`config.mk`:
```
export PLATFORM = asap7
export DESIGN_NAME = mem_access
export DESIGN_NICKNAME = d
export VERILOG_FILES = /design/src/rtl/mem_access_pkg.sv /design/src/rtl/mem_access_load_formatter.sv /design/src/rtl/mem_access.sv
export SDC_FILE = /design/constraint.sdc
export NUM_CORES = 1
export LEC_CHECK = 0
export ABC_CLOCK_PERIOD_IN_PS = 375
export BUFFER_PORTS_ARGS = -buffer_cell BUFx2_ASAP7_75t_R
export CAP_MARGIN = 20
export CORE_ASPECT_RATIO = 0.5
export CORE_MARGIN = 1
export CORE_UTILIZATION = 44
export CORNER = BC
export DETAILED_ROUTE_END_ITERATION = 10
export PLACE_DENSITY = 0.95
export SLEW_MARGIN = 20
export SYNTH_ARGS = -nofsm -noshare
export SYNTH_HDL_FRONTEND = slang
export SYNTH_SLANG_ARGS = --single-unit
```
`constraint.sdc`:
```
# times in ps, capacitances in fF
create_clock -name clk -period 375 [get_ports clk]
set_input_delay 37.5 -clock clk [delete_from_list [all_inputs] [get_ports clk]]
set_output_delay 37.5 -clock clk [all_outputs]
set_load 2 [all_outputs]
```
`src/rtl/mem_access_pkg.sv`:
```
// Shared definitions for the data-memory stage: bus-level constants, RISC-V
// load/store funct3 encodings, FSM state type and the alignment rule.
package mem_access_pkg;

  localparam logic MEM_READ  = 1'b0;
  localparam logic MEM_WRITE = 1'b1;
  localparam logic ENABLE    = 1'b1;

  localparam int unsigned DATA_W = 32;
  typedef logic [DATA_W-1:0] data_t;
  localparam data_t DATA_ZERO = '0;

  typedef enum logic [2:0] {
    F3_LB  = 3'b000,
    F3_LH  = 3'b001,
    F3_LW  = 3'b010,
    F3_LBU = 3'b100,
    F3_LHU = 3'b101
  } load_f3_e;

  typedef enum logic [2:0] {
    F3_SB = 3'b000,
    F3_SH = 3'b001,
    F3_SW = 3'b010
  } store_f3_e;

  typedef enum logic {
    S_IDLE,
    S_LOAD_WAIT
  } state_e;

  // Halfword accesses need addr[0] clear, word accesses need addr[1:0] clear.
  // Byte accesses and illegal funct3 values are never misaligned.
  function automatic logic is_misaligned(logic rw, logic [2:0] f3, logic [1:0] off);
    logic m;
    m = 1'b0;
    if (rw == MEM_READ) begin
      case (f3)
        F3_LH, F3_LHU: m = off[0];
        F3_LW:         m = |off;
        default:       m = 1'b0;
      endcase
    end else begin
      case (f3)
        F3_SH:   m = off[0];
        F3_SW:   m = |off;
        default: m = 1'b0;
      endcase
    end
    return m;
  endfunction

endpackage

```
`src/rtl/mem_access_load_formatter.sv`:
```
// Load data formatter: selects the byte/halfword addressed by the captured
// offset and sign- or zero-extends it according to funct3.
//   rdata_i  : raw 32-bit RAM word
//   funct3_i : load funct3
//   offset_i : byte offset within the word
//   data_o   : extended load result (zero for unknown funct3)
module load_formatter
  import mem_access_pkg::*;
(
  input  logic [31:0] rdata_i,
  input  logic [2:0]  funct3_i,
  input  logic [1:0]  offset_i,
  output logic [31:0] data_o
);

  logic [7:0]  byte_sel;
  logic [15:0] half_sel;

  always_comb begin
    byte_sel = rdata_i[{offset_i, 3'b000} +: 8];
    half_sel = offset_i[1] ? rdata_i[31:16] : rdata_i[15:0];
    case (funct3_i)
      F3_LB:   data_o = {{24{byte_sel[7]}}, byte_sel};
      F3_LBU:  data_o = {24'h000000, byte_sel};
      F3_LH:   data_o = {{16{half_sel[15]}}, half_sel};
      F3_LHU:  data_o = {16'h0000, half_sel};
      F3_LW:   data_o = rdata_i;
      default: data_o = DATA_ZERO;
    endcase
  end

endmodule

```
`src/rtl/mem_access.sv`:
```
// Data-memory stage: converts EX load/store requests into synchronous RAM
// accesses with byte enables and returns formatted load data one cycle later.
//   clk, rst            : clock, synchronous active-low reset
//   ex_valid/ex_mem_ena : EX instruction valid / accesses memory
//   mem_rw_i, mem_funct3_i, mem_addr_i, mem_wdata_i : access description
//   mem_rw_o            : direction of the last accepted access
//   mem_rdata_o         : formatted load data (valid in LOAD_WAIT)
//   misalign_o          : one-cycle pulse for a suppressed misaligned access
//   ram_*               : synchronous RAM interface
module mem_access
  import mem_access_pkg::*;
#(
  parameter int unsigned RAM_AW      = 14,
  parameter bit          CHECK_ALIGN = 1'b1
) (
  input  logic              clk,
  input  logic              rst,
  input  logic              ex_valid,
  input  logic              ex_mem_ena,
  input  logic              mem_rw_i,
  input  logic [2:0]        mem_funct3_i,
  input  logic [31:0]       mem_addr_i,
  input  logic [31:0]       mem_wdata_i,
  output logic              mem_rw_o,
  output logic [31:0]       mem_rdata_o,
  output logic              misalign_o,
  output logic [RAM_AW-1:0] ram_addr_o,
  output logic [31:0]       ram_wdata_o,
  output logic [3:0]        ram_wmask_o,
  output logic              ram_we_o,
  output logic              ram_re_o,
  input  logic [31:0]       ram_rdata_i
);

  state_e     state_q, state_d;
  logic [2:0] funct3_q, funct3_d;
  logic [1:0] off_q, off_d;
  logic       rw_q, rw_d;
  logic       misalign_q, misalign_d;

  logic       access, misal, accept;
  logic [31:0] fmt_data;

  // Address bits above the RAM range are intentionally dropped (wrap).
  logic unused_addr_hi;
  assign unused_addr_hi = ^mem_addr_i[31:RAM_AW+2];

  assign ram_addr_o = mem_addr_i[RAM_AW+1:2];

  always_comb begin
    access = ex_valid && (ex_mem_ena == ENABLE) && (state_q == S_IDLE);
    misal  = CHECK_ALIGN && is_misaligned(mem_rw_i, mem_funct3_i, mem_addr_i[1:0]);
    accept = access && !misal;
  end

  always_comb begin
    state_d     = state_q;
    funct3_d    = funct3_q;
    off_d       = off_q;
    rw_d        = rw_q;
    misalign_d  = 1'b0;
    ram_re_o    = 1'b0;
    ram_we_o    = 1'b0;
    ram_wmask_o = '0;

    case (state_q)
      S_IDLE: begin
        misalign_d = access && misal;
        if (accept) begin
          rw_d = mem_rw_i;
          if (mem_rw_i == MEM_READ) begin
            ram_re_o = 1'b1;
            funct3_d = mem_funct3_i;
            off_d    = mem_addr_i[1:0];
            state_d  = S_LOAD_WAIT;
          end else begin
            case (mem_funct3_i)
              F3_SB:   ram_wmask_o = 4'b0001 << mem_addr_i[1:0];
              F3_SH:   ram_wmask_o = 4'b0011 << {mem_addr_i[1], 1'b0};
              F3_SW:   ram_wmask_o = 4'b1111;
              default: ram_wmask_o = '0;
            endcase
            ram_we_o = |ram_wmask_o;
          end
        end
      end
      // Single-cycle wait: EX still shows the stalled load, which must not
      // be re-issued, so no strobes here and unconditionally back to IDLE.
      S_LOAD_WAIT: state_d = S_IDLE;
      default:     state_d = S_IDLE;
    endcase

    if (!rst) begin
      ram_re_o    = 1'b0;
      ram_we_o    = 1'b0;
      ram_wmask_o = '0;
    end
  end

  always_comb begin
    case (mem_funct3_i)
      F3_SB:   ram_wdata_o = {4{mem_wdata_i[7:0]}};
      F3_SH:   ram_wdata_o = {2{mem_wdata_i[15:0]}};
      default: ram_wdata_o = mem_wdata_i;
    endcase
  end

  always_ff @(posedge clk) begin
    if (!rst) begin
      state_q    <= S_IDLE;
      funct3_q   <= '0;
      off_q      <= '0;
      rw_q       <= MEM_READ;
      misalign_q <= 1'b0;
    end else begin
      state_q    <= state_d;
      funct3_q   <= funct3_d;
      off_q      <= off_d;
      rw_q       <= rw_d;
      misalign_q <= misalign_d;
    end
  end

  load_formatter u_fmt (
    .rdata_i  (ram_rdata_i),
    .funct3_i (funct3_q),
    .offset_i (off_q),
    .data_o   (fmt_data)
  );

  assign mem_rw_o    = rw_q;
  assign misalign_o  = misalign_q;
  assign mem_rdata_o = (state_q == S_LOAD_WAIT) ? fmt_data : DATA_ZERO;

endmodule

```
==> run_results.csv <==
group,metric,value,unit
power_and_ir_drop,irDropWorstVdd,1886,uV
power_and_ir_drop,power,0.1779,mW
final_layout,stdcell_count,422,
route,drc,0,
setup_path,cp_slowest_cell,"DFFHQNx1",
synth,yosysUniqueCellTypes,25,
synth,yosysTopAreaCellShare,10.99,%
clock_network,insertion_delay,34,ps
floorplan,die_x,13.12,um
route,wl,749,um
setup_path,slowest_delay,61,ps
final_layout,layout_common_cells,"BUFx2, AO21x1, INVx1, AND2x2",
sta,rsz0062_at_grt,"false",
clock_network,cts_tree,"built",
route,routed_via_density,6.713,
setup_path,cp.arrival,304,ps
setup_path,rr_startpoint,"state_q$_SDFF_PN0_",
setup_path,critPathKind,"flip-flop to primary output",
power_and_ir_drop,p_sw,0.06942,mW
global_route,grt_max_degree,26,
synth,seq_area_frac_synth,8.574,%
floorplan,io_pins,190,
global_route,overflow,0,
placed_design,placed_cells,419,
setup_path,cp.required,338,ps
placed_design,dp_hpwl,626.3,um
floorplan,fp.dieH,7.560,um
synth,synth_area_leader_cell,"BUFx2",
final_layout,n_antenna_cell,0,
power_and_ir_drop,p_int,0.1084,mW
sta,max_freq,2927,MHz
final_layout,area_delta_synth_final,31.35,%
synth,synth-main-ff-cell,"DFFHQNx1",
final_layout,final_common_cell,"BUFx2",
synth,synth.area.top_cells,"BUFx2, AO21x1, AOI21x1",
clock_network,clock_path_buffers,2,
setup_path,cp_max_fo,16,
clock_network,ctsResizeCount,0,
clock_network,clkTransAtPathRegs,9,ps
synth,synth-async-reset-ratio,0,%
sta,relSlewSlack,67.28,%
global_route,grt_pass1_vias,2684,
sta,fin_crit,341.6,ps
final_layout,drive_gt1_share,57.85,%
final_layout,ff_latch_area,2.333,sq um
synth,syn-num-nets,381,
clock_network,holdBufCountCts,0,
setup_path,critPathLaunch,"off_q[1]$_SDFFE_PN0P_",
final_layout,nets,488,
setup_path,crit_buf_inv,2,
power_and_ir_drop,p_sw_share,39.03,%
sta,final.setup_skew,0.8272,ps
setup_path,ff2ff_setup_slack,193,ps
sta,setup_tns,0,ps
setup_path,cp_cell_sequence,"INVx1, AO21x2, AOI22x1, OA21x2, AOI21x1, BUFx2",
power_and_ir_drop,power_frac_clock,16.3,%
synth,avgSynthCellArea,0.09822,sq um
synth,syn_inst,277,
sta,fin_crit_sh,91.10,%
final_layout,fin_util,59.78,%
route,wl_per_cell,1.775,um
min_path,hp-start,"rst",
placed_design,place_ws,74.84,ps
clock_network,cts-buffers-inserted,3,
power_and_ir_drop,combPwrFrac,63.1,%
global_route,grt_pass1_wl,1188,um
floorplan,fp-row-count,20,
route,vias,2833,
setup_path,startpoint_type,"flip-flop",
power_and_ir_drop,seqPwrFrac,20.6,%
global_route,track_usage,8.824,%
floorplan,die_area,99.19,sq um
route,drtPass1Iterations,3,
placed_design,io_buffer_count,145,
synth,synth-seq-cells,8,
flow_run,drv_cap,0,
synth,ys_warn_count,1,
route,drt_iter0_markers,45,
floorplan,initial_core_util,45.51,%
sta,finalSetupViolations,0,
outcome,run_status,"complete, no violations",
sta,worst_pin_slew,104.7,ps
synth,netlist_area,27.21,sq um
clock_network,cts_setup_buffers,0,
final_layout,multi_input_area,19.87,sq um
sta,whs,20.33,ps
final_layout,fin_area,35.74,sq um
route,antenna_left,0,
power_and_ir_drop,power.density,4977,nW/um^2
clock_network,root_buffer,"BUFx4",
power_and_ir_drop,leakage,23.26,nW
setup_path,crit_family,"compound AO/OA/AOI/OAI gates",
placed_design,post_dp_cell_area,35.43,sq um
min_path,worstHoldPathType,"primary input to flip-flop",
setup_path,critPathCaptureType,"primary output",
sta,setup_slack,33.38,ps
final_layout,fillers,337,
clock_network,htreeDepth,1,
sta,maxSlewViolCount,0,
floorplan,core-area,59.78,sq um
sta,finalHoldViolCount,0,
placed_design,gp_congestion,0.5441,
clock_network,clock-sinks,8,
[cells by family (layout without fill, tap and decap cells)]
| group | Yosys count | in the layout | share of synthesized area (%) |
|---|---|---|---|
| AO/OA/AOI/OAI | 108 | 108 | 43.84 |
| flip-flops | 8 | 8 | 8.574 |
| XOR/XNOR | 1 | 1 | 0.5895 |
| buffers and inverters | 75 | 180 | 18.38 |
| AND/OR/NAND/NOR | 85 | 85 | 28.62 |
[power by group through the flow]
stage | sequential [mW] | combinational [mW] | clock, mW
after floorplan | 0.0365 | 0.0867 | 0
final | 0.0366 | 0.112 | 0.0290
after detailed placement | 0.0375 | 0.112 | 0
after global placement | 0.0374 | 0.111 | 0
after global routing | 0.0367 | 0.117 | 0.0302
after CTS | 0.0366 | 0.113 | 0.0292
[worst register-to-register path, stage by stage, from the launching register on]
cell and delay [ps]:
DFFHQNx1 38, AND3x1 23, INVx1 7, OR4x1 52, NOR2x1 29, OA211x2 26
[routing by layer]
metal / up-vias / wire length (um) / track usage (%)
M1: 1143 / - / -
M2: 1381 / 274 / 18.81
M3: 216 / 309 / 16.10
M4: 89 / 108 / 4.487
M5: 4 / 56 / 4.007
M6: 0 / 0 / 0.1220
M7: - / 0 / 0
[final cells by class]
type,count,area share [%]
clock buffer,3,0.8568
inverter,30,3.672
multi-input combinational,194,55.61
sequential,8,6.528
tap,40,3.264
timing repair buffer,147,30.07
[Yosys cell counts (4+ instances only)]
cell,n
AO32x1,4
AO222x2,4
AND3x1,6
BUFx2,41
OA211x2,14
AND4x1,4
AND2x2,29
OA21x2,18
NAND2x1,24
AOI21x1,24
AOI22x1,9
DFFHQNx1,8
NOR2x1,9
INVx1,30
OR3x1,6
AO21x1,32
[worst paths after layout]
| path | end | depth (start not counted) |
|---|---|---|
| worst max-delay path | mem_rdata_o[17] | 6 |
| worst min-delay path | misalign_o$_SDFF_PP0_ | 2 |
| worst max register to register | funct3_q[0]$_SDFFE_PN0P_ | 5 |
| worst min register to register | mem_rw_o$_SDFFE_PN0P_ | 1 |
[sequential cells by signal, indices dropped and copies added, names as in the netlist]
| register | flops |
|---|---|
| mem_rw_o | 1 |
| misalign_o | 1 |
| state_q | 1 |
| funct3_q | 3 |
| off_q | 2 |
(Power assumes the default switching activity.)
